### config.mk
export PLATFORM = ihp-sg13g2
export DESIGN_NAME = instr_fetch_unit_flat
export DESIGN_NICKNAME = d
export VERILOG_FILES = /design/src/rtl/rv_pkg.sv /design/src/rtl/instr_fetch_unit_if.sv /design/src/rtl/instr_fetch_unit_fetch_fifo.sv /design/src/rtl/instr_fetch_unit.sv /design/src/flat_wrapper.sv
export SDC_FILE = /design/constraint.sdc
export NUM_CORES = 1
export LEC_CHECK = 0
export BUFFER_PORTS_ARGS = -buffer_cell sg13g2_buf_2
export CAP_MARGIN = 20
export CORE_MARGIN = 22
export CORE_UTILIZATION = 54
export CTS_BUF_LIST = sg13g2_buf_4
export DETAILED_ROUTE_END_ITERATION = 16
export PLACE_DENSITY = 0.8
export SETUP_SLACK_MARGIN = 0.15
export SKIP_CTS_REPAIR_TIMING = 1
export SLEW_MARGIN = 20
export SYNTH_ARGS = -nofsm -noshare
export SYNTH_HDL_FRONTEND = slang
export SYNTH_SLANG_ARGS = --single-unit
### constraint.sdc
create_clock -name clk -period 3.7 [get_ports clk]
set_input_delay 0.185 -clock clk [delete_from_list [all_inputs] [get_ports clk]]
set_output_delay 0.185 -clock clk [all_outputs]
set_load 0.1 [all_outputs]
### src/rtl/rv_pkg.sv
// -----------------------------------------------------------------------------
// rv_pkg
// Shared constants and types for the instruction fetch slice.
//   RESET_PC_DEFAULT : default fetch address after reset
//   ILEN             : instruction / address width
//   OP_*, F3_*, F7B5 : bit positions of the decode fields inside a word
//   fetch_entry_t    : one buffered fetch, {pc, instr}, 64 bits packed
//   wordAlign()      : clears the two byte-offset bits of an address
// -----------------------------------------------------------------------------
package rv_pkg;

    localparam logic [31:0] RESET_PC_DEFAULT = 32'h0000_0000;
    localparam int          ILEN             = 32;

    localparam int OP_LSB   = 0;
    localparam int OP_MSB   = 6;
    localparam int F3_LSB   = 12;
    localparam int F3_MSB   = 14;
    localparam int F7B5_BIT = 30;

    typedef struct packed {
        logic [ILEN-1:0] pc;
        logic [ILEN-1:0] instr;
    } fetch_entry_t;

    // Redirect targets may carry garbage in the byte-offset bits; fetch is
    // always word aligned, so those bits are forced to zero.
    function automatic logic [ILEN-1:0] wordAlign(input logic [ILEN-1:0] addr);
        return addr & ~ILEN'(3);
    endfunction

endpackage

### src/rtl/instr_fetch_unit_if.sv
// -----------------------------------------------------------------------------
// instr_fetch_unit_if
// Bundles every handshake/bus signal of the fetch unit.
//   imem request : imem_req_valid, imem_req_ready, imem_addr
//   imem response: imem_rsp_valid, imem_rsp_data (in order, no back-pressure)
//   decode side  : instr_valid, instr_ready, instr, op, funct3, funct7b5,
//                  instr_pc, instr_pcplus4
//   redirect     : redirect_valid, redirect_target
// master = the fetch unit, slave = memory/decode/execute side.
// -----------------------------------------------------------------------------
interface instr_fetch_unit_if;
    import rv_pkg::*;

    logic            imem_req_valid;
    logic            imem_req_ready;
    logic [ILEN-1:0] imem_addr;
    logic            imem_rsp_valid;
    logic [ILEN-1:0] imem_rsp_data;
    logic            instr_valid;
    logic            instr_ready;
    logic [ILEN-1:0] instr;
    logic [6:0]      op;
    logic [2:0]      funct3;
    logic            funct7b5;
    logic [ILEN-1:0] instr_pc;
    logic [ILEN-1:0] instr_pcplus4;
    logic            redirect_valid;
    logic [ILEN-1:0] redirect_target;

    modport master (
        output imem_req_valid, imem_addr,
        input  imem_req_ready, imem_rsp_valid, imem_rsp_data,
        output instr_valid, instr, op, funct3, funct7b5, instr_pc, instr_pcplus4,
        input  instr_ready, redirect_valid, redirect_target
    );

    modport slave (
        input  imem_req_valid, imem_addr,
        output imem_req_ready, imem_rsp_valid, imem_rsp_data,
        input  instr_valid, instr, op, funct3, funct7b5, instr_pc, instr_pcplus4,
        output instr_ready, redirect_valid, redirect_target
    );

endinterface

### src/rtl/instr_fetch_unit_fetch_fifo.sv
// -----------------------------------------------------------------------------
// fetch_fifo
// Small synchronous FIFO holding fetched {pc, instr} entries.
//   clk, reset     : clock, synchronous active-high reset
//   push_i/data_i  : write one entry
//   pop_i          : drop the head entry
//   flush_i        : empty the FIFO, overriding any push/pop that cycle
//   head_o         : registered head entry (last contents when empty, never X)
//   count_o        : number of valid entries
// -----------------------------------------------------------------------------
module fetch_fifo #(
    parameter int DEPTH = 2,
    parameter int WIDTH = 64
) (
    input  logic                         clk,
    input  logic                         reset,
    input  logic                         push_i,
    input  logic [WIDTH-1:0]             data_i,
    input  logic                         pop_i,
    input  logic                         flush_i,
    output logic [WIDTH-1:0]             head_o,
    output logic [$clog2(DEPTH+1)-1:0]   count_o
);

    localparam int CW = $clog2(DEPTH+1);
    localparam int PW = $clog2(DEPTH);

    logic [WIDTH-1:0] mem_q [DEPTH];
    logic [PW-1:0]    wrPtr_q;
    logic [PW-1:0]    rdPtr_q;
    logic [CW-1:0]    count_q;
    logic             doPush;
    logic             doPop;

    // A push into a full FIFO is only legal when the head leaves in the
    // same cycle; the caller's credit scheme normally keeps it from happening.
    assign doPop  = pop_i && (count_q != '0);
    assign doPush = push_i && ((count_q != CW'(DEPTH)) || doPop);

    // Storage is cleared on reset so the head never reads as X; pointers
    // wrap naturally because DEPTH is a power of two.
    always_ff @(posedge clk) begin
        if (reset) begin
            wrPtr_q <= '0;
            rdPtr_q <= '0;
            count_q <= '0;
            for (int i = 0; i < DEPTH; i++) begin
                mem_q[i] <= '0;
            end
        end else if (flush_i) begin
            wrPtr_q <= '0;
            rdPtr_q <= '0;
            count_q <= '0;
        end else begin
            if (doPush) begin
                mem_q[wrPtr_q] <= data_i;
                wrPtr_q        <= wrPtr_q + PW'(1);
            end
            if (doPop) begin
                rdPtr_q <= rdPtr_q + PW'(1);
            end
            count_q <= count_q + CW'(doPush) - CW'(doPop);
        end
    end

    assign head_o  = mem_q[rdPtr_q];
    assign count_o = count_q;

endmodule

### src/rtl/instr_fetch_unit.sv
// -----------------------------------------------------------------------------
// instr_fetch_unit
// Fetch stage: holds the PC, issues word requests to instruction memory,
// buffers in-order responses and presents them to decode.
//   clk, reset : clock, synchronous active-high reset
//   bus        : instr_fetch_unit_if.master (imem request/response, decode
//                handshake with decoded fields, redirect from execute)
// Parameters: DEPTH (FIFO entries and credit cap), RESET_PC.
// -----------------------------------------------------------------------------
module instr_fetch_unit
    import rv_pkg::*;
#(
    parameter int          DEPTH    = 2,
    parameter logic [31:0] RESET_PC = RESET_PC_DEFAULT
) (
    input  logic               clk,
    input  logic               reset,
    instr_fetch_unit_if.master bus
);

    localparam int CW = $clog2(DEPTH+1);
    localparam int SW = CW + 2;

    logic [ILEN-1:0]   pcFetch_q, pcFetch_d;
    logic [ILEN-1:0]   rspPc_q, rspPc_d;
    logic [CW-1:0]     outstanding_q, outstanding_d;
    logic [CW-1:0]     dropCnt_q, dropCnt_d;
    logic [CW-1:0]     fifoCount;
    logic              creditOk;
    logic              reqFire;
    logic              liveRsp;
    logic              dropRsp;
    logic              fifoPop;
    logic [ILEN-1:0]   redirectPc;
    fetch_entry_t      pushEntry;
    fetch_entry_t      headEntry;
    logic [2*ILEN-1:0] headBits;

    // Every request in flight (live or doomed) and every buffered entry holds
    // a credit, so a live response always finds a free FIFO slot.
    assign creditOk = (SW'(outstanding_q) + SW'(fifoCount) + SW'(dropCnt_q)) < SW'(DEPTH);

    assign bus.imem_req_valid = !reset && !bus.redirect_valid && creditOk;
    assign bus.imem_addr      = pcFetch_q;

    assign reqFire    = bus.imem_req_valid && bus.imem_req_ready;
    assign dropRsp    = bus.imem_rsp_valid && (dropCnt_q != '0);
    assign liveRsp    = bus.imem_rsp_valid && (dropCnt_q == '0);
    assign fifoPop    = bus.instr_valid && bus.instr_ready;
    assign redirectPc = wordAlign(bus.redirect_target);

    // Requests are sequential between redirects, so the PC of the next live
    // response is simply tracked instead of queued: it restarts at the
    // redirect target (or RESET_PC) and steps by 4 per live response.
    // On a redirect every in-flight request becomes one to drop; a response
    // arriving in that same cycle is the oldest one and is discounted.
    always_comb begin
        pcFetch_d     = pcFetch_q;
        rspPc_d       = rspPc_q;
        outstanding_d = outstanding_q;
        dropCnt_d     = dropCnt_q;
        if (bus.redirect_valid) begin
            pcFetch_d     = redirectPc;
            rspPc_d       = redirectPc;
            outstanding_d = '0;
            dropCnt_d     = dropCnt_q + outstanding_q - CW'(bus.imem_rsp_valid);
        end else begin
            if (reqFire) begin
                pcFetch_d = pcFetch_q + ILEN'(4);
            end
            if (liveRsp) begin
                rspPc_d = rspPc_q + ILEN'(4);
            end
            outstanding_d = outstanding_q + CW'(reqFire) - CW'(liveRsp);
            if (dropRsp) begin
                dropCnt_d = dropCnt_q - CW'(1);
            end
        end
    end

    // Fetch pointer and credit counters.
    always_ff @(posedge clk) begin
        if (reset) begin
            pcFetch_q     <= RESET_PC;
            rspPc_q       <= RESET_PC;
            outstanding_q <= '0;
            dropCnt_q     <= '0;
        end else begin
            pcFetch_q     <= pcFetch_d;
            rspPc_q       <= rspPc_d;
            outstanding_q <= outstanding_d;
            dropCnt_q     <= dropCnt_d;
        end
    end

    assign pushEntry = '{pc: rspPc_q, instr: bus.imem_rsp_data};

    fetch_fifo #(
        .DEPTH (DEPTH),
        .WIDTH (2*ILEN)
    ) u_fetch_fifo (
        .clk     (clk),
        .reset   (reset),
        .push_i  (liveRsp),
        .data_i  (pushEntry),
        .pop_i   (fifoPop),
        .flush_i (bus.redirect_valid),
        .head_o  (headBits),
        .count_o (fifoCount)
    );

    assign headEntry         = fetch_entry_t'(headBits);
    assign bus.instr_valid   = (fifoCount != '0);
    assign bus.instr         = headEntry.instr;
    assign bus.op            = headEntry.instr[OP_MSB:OP_LSB];
    assign bus.funct3        = headEntry.instr[F3_MSB:F3_LSB];
    assign bus.funct7b5      = headEntry.instr[F7B5_BIT];
    assign bus.instr_pc      = headEntry.pc;
    assign bus.instr_pcplus4 = headEntry.pc + ILEN'(4);

endmodule

### src/flat_wrapper.sv
// flat-port wrapper written by rule: the top's interface ports become plain ports
module instr_fetch_unit_flat import rv_pkg::*;
#(
    parameter int          DEPTH    = 2,
    parameter logic [31:0] RESET_PC = RESET_PC_DEFAULT
)
  (clk, reset, bus_imem_req_valid, bus_imem_addr, bus_imem_req_ready, bus_imem_rsp_valid, bus_imem_rsp_data, bus_instr_valid, bus_instr, bus_op, bus_funct3, bus_funct7b5, bus_instr_pc, bus_instr_pcplus4, bus_instr_ready, bus_redirect_valid, bus_redirect_target);
  instr_fetch_unit_if bus_i ();
  input  logic clk;
  input  logic reset;
  output wire logic [$bits(bus_i.imem_req_valid)-1:0] bus_imem_req_valid;
  output wire logic [$bits(bus_i.imem_addr)-1:0] bus_imem_addr;
  input wire logic [$bits(bus_i.imem_req_ready)-1:0] bus_imem_req_ready;
  input wire logic [$bits(bus_i.imem_rsp_valid)-1:0] bus_imem_rsp_valid;
  input wire logic [$bits(bus_i.imem_rsp_data)-1:0] bus_imem_rsp_data;
  output wire logic [$bits(bus_i.instr_valid)-1:0] bus_instr_valid;
  output wire logic [$bits(bus_i.instr)-1:0] bus_instr;
  output wire logic [$bits(bus_i.op)-1:0] bus_op;
  output wire logic [$bits(bus_i.funct3)-1:0] bus_funct3;
  output wire logic [$bits(bus_i.funct7b5)-1:0] bus_funct7b5;
  output wire logic [$bits(bus_i.instr_pc)-1:0] bus_instr_pc;
  output wire logic [$bits(bus_i.instr_pcplus4)-1:0] bus_instr_pcplus4;
  input wire logic [$bits(bus_i.instr_ready)-1:0] bus_instr_ready;
  input wire logic [$bits(bus_i.redirect_valid)-1:0] bus_redirect_valid;
  input wire logic [$bits(bus_i.redirect_target)-1:0] bus_redirect_target;
  assign bus_imem_req_valid = bus_i.imem_req_valid;
  assign bus_imem_addr = bus_i.imem_addr;
  assign bus_i.imem_req_ready = bus_imem_req_ready;
  assign bus_i.imem_rsp_valid = bus_imem_rsp_valid;
  assign bus_i.imem_rsp_data = bus_imem_rsp_data;
  assign bus_instr_valid = bus_i.instr_valid;
  assign bus_instr = bus_i.instr;
  assign bus_op = bus_i.op;
  assign bus_funct3 = bus_i.funct3;
  assign bus_funct7b5 = bus_i.funct7b5;
  assign bus_instr_pc = bus_i.instr_pc;
  assign bus_instr_pcplus4 = bus_i.instr_pcplus4;
  assign bus_i.instr_ready = bus_instr_ready;
  assign bus_i.redirect_valid = bus_redirect_valid;
  assign bus_i.redirect_target = bus_redirect_target;
  instr_fetch_unit #(.DEPTH(DEPTH), .RESET_PC(RESET_PC)) u_core (.clk(clk), .reset(reset), .bus(bus_i));
endmodule
==> results of run 1 <==
state kept, by name (all words and copies together) (netlist names), named ones only:
register / count
u_core.outstanding_q: 2
u_core.bus.imem_addr: 30
u_core.u_fetch_fifo.count_o: 2
u_core.u_fetch_fifo.mem_q: 124
u_core.u_fetch_fifo.rdPtr_q: 1
u_core.rspPc_q: 30
u_core.u_fetch_fifo.wrPtr_q: 1
u_core.dropCnt_q: 2
per-layer routing:
metal / global-route usage [%] / vias to the layer above / share of wire (%)
Metal1: - / 5344 / -
Metal2: 24.2 / 4636 / 52
Metal3: 16.2 / 277 / 45
Metal4: 0.00763 / 0 / 3.0
Metal5: 0 / - / 0
area by class of cell:
type / instances / area [sq um]
inverter: 28 / 156
tie: 199 / 1440
fill: 1916 / 12800
clock buffer: 49 / 711
clock inverter: 1 / 5.44
multi-input combinational: 943 / 9390
sequential: 193 / 9450
timing repair buffer: 365 / 3400
critical path, cell delays in order, from the launching register on:
cell and delay (ns):
dfrbpq_1 0.30, buf_1 0.24, buf_1 0.20, buf_2 0.17
buf_1 0.20, nand4_1 0.15, o21ai_1 0.17, nand4_1 0.32
nor4_1 0.26, xor2_1 0.16, buf_2 0.24
final timing paths:
kind | slack, ns | end
worst max register to register | 1.58 | u_core.u_fetch_fifo.mem_q[1][22]$_SDFFCE_PN0P_
worst max-delay path | 0.72 | bus_instr_pcplus4[31]
worst min register to register | 0.30 | u_core.u_fetch_fifo.mem_q[1][61]$_SDFFCE_PN0P_
worst min-delay path | 0.02 | u_core.bus.imem_addr[8]$_SDFFE_PP0P_
metrics by stage:
stage	hold slack, ns	area (sq um)	total power, mW
after global routing	0.00128	24600	4.73
after global placement	0.283	23200	3.60
after floorplan	0.272	21800	3.47
after CTS	-0.0788	23900	4.57
after detailed placement	0.286	23200	3.61
final	0.0174	24600	4.59
cells in the mapped netlist (7+ instances only):
master,count
nand3_1,32
nand4_1,46
nor4_1,28
a21oi_1,62
buf_2,38
nor3_1,17
and2_1,19
o21ai_1,172
nor2b_1,16
mux2_1,64
a22oi_1,18
xnor2_1,28
nand3b_1,7
buf_4,20
and4_1,11
nor4_2,7
xor2_1,35
buf_1,73
nand2_1,297
inv_1,26
dfrbpq_1,193
nor2_1,29
and3_1,14
nand2b_1,14
kinds of logic after synthesis:
kind of cell	Yosys count
compound gates	259
simple gates	555
flops	193
buf+inv	166
other cells	2
xor+xnor	63
mux	66
layout by cell type, fill, tap and decap left out, types with 42 or more instances in the layout:
cell,netlist,final
nand2_1,297,297
buf_2,38,203
dfrbpq_1,193,193
tiehi,1,193
o21ai_1,172,172
buf_1,73,120
mux2_1,64,64
a21oi_1,62,62
buf_4,20,49
nand4_1,46,46
dlygate4sd3_1,0,42
power by group through the flow:
stage               Combinational [mW]  Clock, mW  Sequential (mW)
global route                     0.671       1.08             2.98
CTS                              0.598      0.997             2.97
global placement                 0.588          0             3.01
detailed placement               0.596          0             3.01
finish                           0.632      0.986             2.98
floorplan                        0.422          0             3.05
==> results.md, run 1 <==
* Hold_sp: bus_redirect_target[8]
* Worst skew pair latency at 0.40 ns
* Mux cell area share after synthesis at approximately 5.9%
* Register bit total from synthesis at 193
* Mapped Cells at approximately 1300
* GP Congestion at between 0.5 and 0.6
* Post-Route Utilization at roughly 66%
* CTS max path bufs at 3
* Dpl hpwl at roughly 35000 um
* Power Density at 187 mW/mm^2
* Total iterations of the first detailed-routing run at 5
* Routed wl Metal4 at around 1300 um
* Critical path class: reg -> out
* Worst endpoint required time at approximately 3.5 ns
* Number of CTS-inserted buffers at 49
* Number of routed nets with antenna violations at 0
* Ports at about 210
* Via Count at 10300
* DIE WIDTH at 238 um
* Routed wire length at approximately 45000 um
* Pins over their fanout limit at 1
* DR iter-0 viols at ~540
* Setup_tns at 0 ns
* Starting Density at a little over half
* Synth top area share at roughly 46%
* All-Layer GR Usage at roughly 10%
* Placed Instances at 1686
* XOR/XNOR Fraction of Synth Area at 4.48%
* Largest family of logic cells by synthesized area: simple AND/OR/NAND/NOR gates
* Final setup fails at 0
* Clk pwr share at 21.5%
* Full die area at approximately 0.057 sq mm
* CTS tree: built
* Comb power frac at around 14%
* Synth Flop Type: dfrbpq_1
* Initial antenna violation count at 0
* Well Taps at 0
* Synth cell types at 38
* Overflow after GRT at 0
* Leakage at between 900 and 1000 nW
* Synth Warn # at 1
* Slew headroom at around three fifths
* Cell Area, Synth at about 0.02 sq mm
* Sequential share of power at roughly two thirds
* Vias per inst at ~5.8
* Port Buf Inserts at just over 200
* Largest net degree at the start of global routing at 17
* R2r worst-path depth at 7
* Hold Path Cell Cnt at 3
* First-pass GRT wire length at about 67000 um
* RSZ-0062 raised after global routing: false
* Number of clock sinks at between 150 and 200
* Compound-Gate Fraction of Synth Area at a little under an eighth
* CTS H-Tree Depth at 5
* Maxcap violations at 0
* Antenna cells at 0
* Syn-to-layout area delta at 20.5%
* Final nets at 1849
* Clock Skew at 0.0156 ns
* Sw frac at 22.2%
* Metal3 routed WL at 20300 um
* Max Clock Freq at between 300 and 400 MHz
* Fin crit share at between 80% and 90%
* Vias in the first global route at 10000
* Peak VDD IR at 0.00520 V
* CP startpoint kind: register
* Die Y at approximately 240 um
* Largest area contributor in the netlist: dfrbpq_1
* Switching power at just over 1 mW
* Standard-cell row count at between 50 and 60
* Part of the Yosys area used for sequential elements at a little under half
* Simple-gate share of the synthesized area at a little under a quarter
* Slew Limit Fails at 0
* Core Box Area at approximately 0.037 sq mm
* Worst min path class: in -> reg
* Fraction of layout cells with a size suffix above 1 at roughly 15%
* Final count of hold timing violations at 0
* CTS clock-pin slew for the worst setup and hold paths at roughly 0.050 ns
* Post-synthesis average cell area at roughly 16 sq um
* DRC Markers at 0
* Failing checks: fanout limit
* Wire per inst at 25.1 um
* Pre-CTS setup slack at ~1.1 ns
* Wl on Metal2 at 23000 um
* Worst-path fanout max at 8
* Synth area leaders: dfrbpq_1 (46%), nand2_1 (11%), o21ai_1 (7.7%), mux2_1 (5.7%), a21oi_1 (2.8%)
* Pint at roughly 3.6 mW
* CTS root buf: buf_4
* Critical Path End Type: output pin
* Critical path data arrival time at 2.80 ns
* Status: finished, violations left
* Least-Margin Pin Slew at between 0.9 and 1 ns
* Final worst slack at roughly 0.72 ns
* Final Critical Period at between 2 and 3 ns
* Fin cells at around 1800
* RR Startpoint: u_core.dropCnt_q[0]$_SDFFE_PP0P_
Power figures use the tool's default switching activity.
==> inputs of run 2 (changes only) <==
ABC_AREA = 1   (was unset)
PLACE_DENSITY = 0.82   (was 0.8)
clock period = 3.06 ns   (was 3.7 ns; I/O delays follow)
==> run 2 against run 1 <==
- the run ends with fanout limit, setup timing unresolved
- sequential share of layout area increased by 0.67 points
- combinational power increased by 30%
- non-clock buffer count increased by 36
- critical path type unchanged
- flip-flop and latch count unchanged
- wire length decreased by 6.0%
- critical endpoint is now bus_instr_pcplus4[4]
- register-to-register slack got worse by 1.2 ns
==> results.md, run 2 <==
* Commonest non-fill, non-tap cells in the layout: nand2_1 (203), buf_2 (197), tiehi (193), dfrbpq_1 (192), inv_1 (152)
* Well Taps at 0
* CTS tree: built
* Setup_tns at -0.458 ns
* XOR/XNOR Fraction of Synth Area at under 10%
* Worst-path fanout max at 6
* Final worst slack at -0.269 ns
* Max Clock Freq at 300 MHz
* Number of CTS-inserted buffers at 49
* Vias in the first global route at between 9000 and 10000
* Post-DP Area at 0.0220 sq mm
* Largest net degree at the start of global routing at 17
* Register area at roughly 0.0095 sq mm
* Number of clock sinks at 193
* Mapped Cells at approximately 1200
* Clock Skew at approximately 0.013 ns
* Core Box Area at between 0.03 and 0.04 sq mm
* Wl on Metal2 at about 22000 um
* Power Density at 231 mW/mm^2
* Final instance area at 0.0241 sq mm
* Compound-Gate Fraction of Synth Area at approximately 14%
* Failing checks: fanout limit, setup timing
* Sequential share of power at 63.9%
* Critical Path End Type: output pin
* Hold Path Cell Cnt at 5
* Wire per inst at between 20 and 25 um
* All-Layer GR Usage at 9.84%
* Post-synth top cells: nand2_1 (210), dfrbpq_1 (193), inv_1 (153)
* Final Critical Period at 3.33 ns
* CTS root buf: buf_4
* DIE WIDTH at ~230 um
* Worst min path class: in -> reg
* Pint at 4.33 mW
* Synth top area share at around half
* Least-Margin Pin Slew at ~0.37 ns
* Fin Hold WS at approximately 0.030 ns
* CTS clock-pin slew for the worst setup and hold paths at approximately 0.050 ns
* Max stage delay on crit path at 0.24 ns
* Fin crit share at 109%
* First-pass GRT wire length at 60300 um
* RSZ-0062 raised after global routing: true
* Dpl hpwl at 31800 um
* Synth area leaders: dfrbpq_1 (51%), nand2_1 (8.3%), o21ai_1 (7.5%), a21oi_1 (4.7%), inv_1 (4.5%)
* Standard-cell row count at 48
* CTS H-Tree Depth at 5
* Final setup fails at 4
* Routed wire length at 42000 um
* Via Count at around 9600
* CTS max path bufs at 3
* Number of routed nets with antenna violations at 0
* DR iter-0 viols at between 300 and 400
* Sw frac at between 20% and 30%
* Commonest non-fill, non-tap cell in the layout: nand2_1
* Fraction of layout cells with a size suffix above 1 at 17.6%
* Area of the multi-input gates at between 0.007 and 0.008 sq mm
* Slew headroom at between 80% and 90%
* Antenna cells at 0
* Max Used Layer: Metal4
* Filler Cell Count at 1516
* Total iterations of the first detailed-routing run at 4
* Worst skew pair latency at 0.40 ns
* Peak VDD IR at 0.00640 V
* Die Y at 228 um
* DRC Markers at 0
* Routed wl Metal4 at between 1000 and 1500 um
* Comb power frac at between 10 and 15%
* Syn-to-layout area delta at 31.5%
* Initial antenna violation count at 0
* Maxcap violations at 0
* Largest reg by FF count: u_core.u_fetch_fifo.mem_q
* Leakage at approximately 740 nW
* Max reg flops at between 100 and 150
* Top-count cell post-synth: nand2_1
* Critical path data arrival time at roughly 3.2 ns
* Part of the Yosys area used for sequential elements at between 50% and 60%
* FF-to-FF setup slack at about 0.37 ns
* R2r worst-path depth at 22
* GP Congestion at ~0.56
* Largest family of logic cells by synthesized area: simple AND/OR/NAND/NOR gates
* Post-synthesis average cell area at around 15 sq um
* Metal3 routed WL at roughly 18000 um
* Cell Area, Synth at approximately 0.018 sq mm
* Most common cell on crit path: buf_1
* Overflow after GRT at 0
* Simple-gate share of the synthesized area at between 10% and 20%
* Pins over their fanout limit at 1
* Synth Warn # at 1
* Final count of hold timing violations at 0
* Slowest cell on crit path: dfrbpq_2
* Port Buf Inserts at slightly above 200
* Starting Density at a little over half
* Largest area contributor in the netlist: dfrbpq_1
* Vias per inst at 5.38
* Ports at around 210
* Worst endpoint required time at a little under 3 ns
* Status: finished, violations left
* Mux cell area share after synthesis at under 10%
* Clk pwr share at around a fifth
* Slew Limit Fails at 0
* Register bit total from synthesis at approximately 190
* Switching power at between 1 and 1.5 mW
* Synth Flop Type: dfrbpq_1
* Final nets at ~1900
* Synth cell types at 32
* Critical path class: reg -> out
* CP startpoint kind: register
* Full die area at between 0.05 and 0.06 sq mm
==> run 2: changes by cell type after synthesis, sizes merged, moves of 21 or more <==
cell    previous run  this run
a21oi             62        96
buf              138        79
inv               28       154
mux2              66        37
nand2            299       218
nand2b            14        57
nand4             46         8
nor2              30        74
nor4              35         3
o21ai            172       151
xor2              35         9
==> run 2: layout make-up <==
cell class / count / share of cell area, %
Clock buffer: 49 / 2.95
Clock inverter: 1 / 0.0225
Inverter: 154 / 3.49
Multi-Input combinational cell: 791 / 31.2
Sequential cell: 193 / 39.2
Tie cell: 199 / 5.98
Timing Repair Buffer: 401 / 17.2
==> run 2: path summary, 6_finish.rpt <==
check                                                 startpoint                                              to
setup / recovery                                        register                            bus_instr_pcplus4[4]
hold / removal                           bus_redirect_target[30]           u_core.bus.imem_addr[30]$_SDFFE_PP0P_
setup reg to reg                  u_core.rspPc_q[3]$_SDFFE_PP0P_                 u_core.rspPc_q[31]$_SDFFE_PP0P_
hold reg to reg   u_core.u_fetch_fifo.mem_q[1][34]$_SDFFCE_PN0P_  u_core.u_fetch_fifo.mem_q[1][34]$_SDFFCE_PN0P_
==> run 2: kinds of logic (layout without fill, tap and decap cells) <==
family,Yosys count,after routing
multiplexers,37,37
AND/OR/NAND/NOR,439,439
flip-flops,193,193
AO/OA/AOI/OAI,278,278
other,2,199
XOR/XNOR,37,37
buffers and inverters,233,605
==> run 2: routing by layer <==
layer | vias to the layer above | global-route usage, %
Metal4 | 0 | 0
Metal2 | 4345 | 24.5
Metal5 | - | 0
Metal3 | 238 | 15.8
Metal1 | 5037 | -
==> run 2: critical path, delay by kind of cell, from the launching register on <==
| family | cells | cell delay (ns) |
|---|---|---|
| buffers and inverters | 28 | 2.12 |
| AND/OR/NAND/NOR | 3 | 0.27 |
| flip-flops | 1 | 0.24 |
| XOR/XNOR | 1 | 0.17 |
==> run 2: power by group through the flow <==
stage	sequential (mW)	clock, mW	combinational [mW]
after floorplan	3.67	0	0.499
after global placement	3.61	0	0.752
after detailed placement	3.61	0	0.764
after CTS	3.56	1.20	0.766
after global routing	3.57	1.31	0.876
final	3.57	1.19	0.822
==> run 2: per-stage QoR <==
step	std cells	setup slack [ns]	total power, mW	utilization [%]
3_3_place_gp	1628	0.0886	4.36	65.9
4_1_cts	1678	-0.446	5.53	68.0
5_1_grt	1788	-0.450	5.75	72.2
6_report	1788	-0.269	5.58	72.2
3_5_place_dp	1628	-0.00448	4.37	65.9
2_1_floorplan	1416	-0.247	4.17	-
==> inputs of run 3 (changes only) <==
--- a/config.mk
+++ b/config.mk
@@ -14,3 +14,4 @@
 export DETAILED_ROUTE_END_ITERATION = 16
-export PLACE_DENSITY = 0.82
+export PLACE_DENSITY = 0.81
+export RECOVER_POWER = 50
 export SETUP_SLACK_MARGIN = 0.15
@@ -20,2 +21,3 @@
 export SYNTH_HDL_FRONTEND = slang
+export SYNTH_HIERARCHICAL = 1
 export SYNTH_SLANG_ARGS = --single-unit
==> constraint.sdc (replaced) <==
create_clock -name clk -period 3.06 [get_ports clk]
set_input_delay 0.306 -clock clk [delete_from_list [all_inputs] [get_ports clk]]
set_output_delay 0.306 -clock clk [all_outputs]
set_load 0.1 [all_outputs]
==> run 3 against run 2 <==
- the flow still finishes with violations (fanout limit, setup timing)
- total power shrank 0.53%
- sequential power increased by 2%
- global-route usage decreased by 0.20 points
- register-to-register slack improved by 0.03 ns
- via count down 4.4%
- critical path type unchanged
- largest power group unchanged
==> results.md, run 3 <==
* DRC Markers at 0
* Port Buf Inserts at roughly 210
* Final worst slack at -0.484 ns
* Fraction of layout cells with a size suffix above 1 at 20.0%
* Slew headroom at 81.8%
* Pins over their fanout limit at 1
* Post-synthesis average cell area at approximately 16 sq um
* Worst endpoint required time at approximately 2.8 ns
* Worst skew pair latency at approximately 0.4 ns
* Synth cell types at 35
* Hold Path Cell Cnt at 3
* Leakage at between 800 and 900 nW
* Core Box Area at ~0.035 sq mm
* Final nets at approximately 1800
* Overflow after GRT at 0
* Fin Hold WS at 0.101 ns
* Largest reg by FF count: u_core/u_fetch_fifo/mem_q
* Maxcap violations at 0
* R2r worst-path depth at 20
* Failing checks: fanout limit, setup timing
* Peak VDD IR at 0.00419 V
* CP startpoint kind: register
* Critical path class: reg -> out
* Synth area leaders: dfrbpq_1 (50%), o21ai_1 (7.6%), mux2_1 (6.0%), nand2_1 (5.3%), a21oi_1 (4.2%)
* Antenna cells at 0
* Largest area contributor in the netlist: dfrbpq_1
* Standard-cell row count at 49
* Power Density at around 230 mW/mm^2
* DR iter-0 viols at between 400 and 500
* Placed Instances at 1602
* Max Clock Freq at about 280 MHz
* Cell Area, Synth at slightly below 0.02 sq mm
* Synth top area share at around half
* Worst-path fanout max at 5
* Register area at between 0.009 and 0.01 sq mm
* Post-Route Utilization at 67.5%
* Status: finished, violations left
* Synth Warn # at 5
* Final count of hold timing violations at 0
* Die Y at 233 um
* Register bit total from synthesis at between 150 and 200
* Fin cells at about 1700
* CTS max path bufs at 3
* Fin crit share at 116%
* Routed wire length at 40300 um
* Post-DP Area at ~0.023 sq mm
* Top-count cell post-synth: dfrbpq_1
* Full die area at ~0.054 sq mm
* Initial antenna violation count at 0
* Final instance area at around 0.024 sq mm
* Filler Cell Count at ~1700
* Well Taps at 0
* CTS H-Tree Depth at 5
* Vias in the first global route at about 9400
* Synth Flop Type: dfrbpq_1
* Part of the Yosys area used for sequential elements at about half
* Final setup fails at 8
* Dpl hpwl at approximately 32000 um
* Clock Skew at between 0.015 and 0.02 ns
* Area of the multi-input gates at 0.00775 sq mm
* Slew Limit Fails at 0
* Critical Path End Type: output pin
* CTS root buf: buf_4
* Vias per inst at 5.46
* Max reg flops at about 130
* Setup_tns at -2.05 ns
* GP Congestion at 0.609
* Via Count at 9195
* All-Layer GR Usage at 9.64%
* Final Critical Period at approximately 3.5 ns
* Number of routed nets with antenna violations at 0
* Total iterations of the first detailed-routing run at 5
* Largest net degree at the start of global routing at 17
* DIE WIDTH at around 230 um
* Critical path data arrival time at roughly 3.2 ns
* Starting Density at 55.2%
* Commonest non-fill, non-tap cell in the layout: tiehi
* CTS clock-pin slew for the worst setup and hold paths at about 0.05 ns
* Number of clock sinks at 197
* RSZ-0062 raised after global routing: true
* Total power at 5.55 mW
* Pre-CTS setup slack at -0.266 ns
* Commonest non-fill, non-tap cells in the layout: tiehi (197), dfrbpq_1 (196), buf_2 (167), o21ai_1 (162), buf_1 (147)
* Mapped Cells at roughly 1200
* Syn-to-layout area delta at 22.3%
* Ports at around 210
* Worst min path class: in -> reg
* Wire per inst at between 20 and 25 um
* First-pass GRT wire length at 61900 um
* Number of CTS-inserted buffers at 49
* Post-synth top cells: dfrbpq_1 (197), o21ai_1 (162), inv_1 (140), nand2_1 (140), a21oi_1 (90)
* CTS tree: built
* Least-Margin Pin Slew at around 0.46 ns
run 3: changes by cell type after synthesis, moves of 11 or more:
cell / before / now
o21ai_1: 151 / 162
nand2_2: 8 / 69
buf_1: 77 / 39
inv_1: 153 / 140
nor2b_2: 0 / 13
nand2_1: 210 / 140
nor2_1: 66 / 30
mux2_1: 37 / 64
buf_8: 1 / 19
nand2b_1: 55 / 14
run 3: cell families after synthesis:
| group | after synthesis | share of synthesized area (%) |
|---|---|---|
| XOR/XNOR | 33 | 2.48 |
| multiplexers | 64 | 6.01 |
| flip-flops | 197 | 49.9 |
| AND/OR/NAND/NOR | 369 | 17.3 |
| other | 3 | 0.113 |
| AO/OA/AOI/OAI | 294 | 14.3 |
| buffers and inverters | 216 | 9.87 |
run 3: power breakdown:
group / switching [mW] / internal (mW)
Sequential: 0.0523 / 3.59
Clock: 0.611 / 0.592
Combinational: 0.524 / 0.176
Total: 1.19 / 4.36
run 3: final cells by class:
type	count	share of cell area, %
clock buffer	49	3.01
clock inverter	5	0.115
inverter	143	3.33
multi-input combinational	760	32.8
sequential	197	40.8
tie	201	6.17
timing repair buffer	330	13.8
run 3: path summary, 6_finish.rpt:
path / from / to / slack (ns)
setup / recovery: register / bus_instr_pcplus4[31] / -0.48
hold / removal: bus_imem_rsp_data[7] / u_core/u_fetch_fifo/mem_q[0][7]$_SDFFCE_PN0P_ / 0.10
setup reg to reg: u_core/bus.imem_addr[2]$_SDFFE_PP0P_ / u_core/bus.imem_addr[29]$_SDFFE_PP0P_ / 0.40
hold reg to reg: u_core/u_fetch_fifo/mem_q[1][61]$_SDFFCE_PN0P_ / u_core/u_fetch_fifo/mem_q[1][61]$_SDFFCE_PN0P_ / 0.29
run 3: worst max-delay path: stages (launching register included):
cell      delay (ns)
dfrbpq_2        0.22
mux2_2          0.16
nand3_1         0.12
nor2b_2         0.08
nand3_1         0.12
nor2b_2         0.09
nand2_2         0.07
nor2b_2         0.06
nand3_1         0.14
nor2b_2         0.09
nand2_2         0.07
nor2b_2         0.07
nand3_1         0.17
nor2b_2         0.10
nand2_2         0.08
nor2b_2         0.06
nand3_1         0.15
nor2b_2         0.10
nand3_1         0.16
nor2b_2         0.09
nand2_2         0.07
nor2b_2         0.08
nand3_1         0.10
xnor2_1         0.22
buf_16          0.15
run 3: routing by layer:
| layer | up-vias | global-route usage (%) | routed length, um |
|---|---|---|---|
| Metal4 | 5 | 0.0242 | 1130 |
| Metal1 | 4845 | - | - |
| Metal2 | 4095 | 23.8 | 20900 |
| Metal3 | 250 | 15.6 | 18200 |
| Metal5 | - | 0 | 29 |
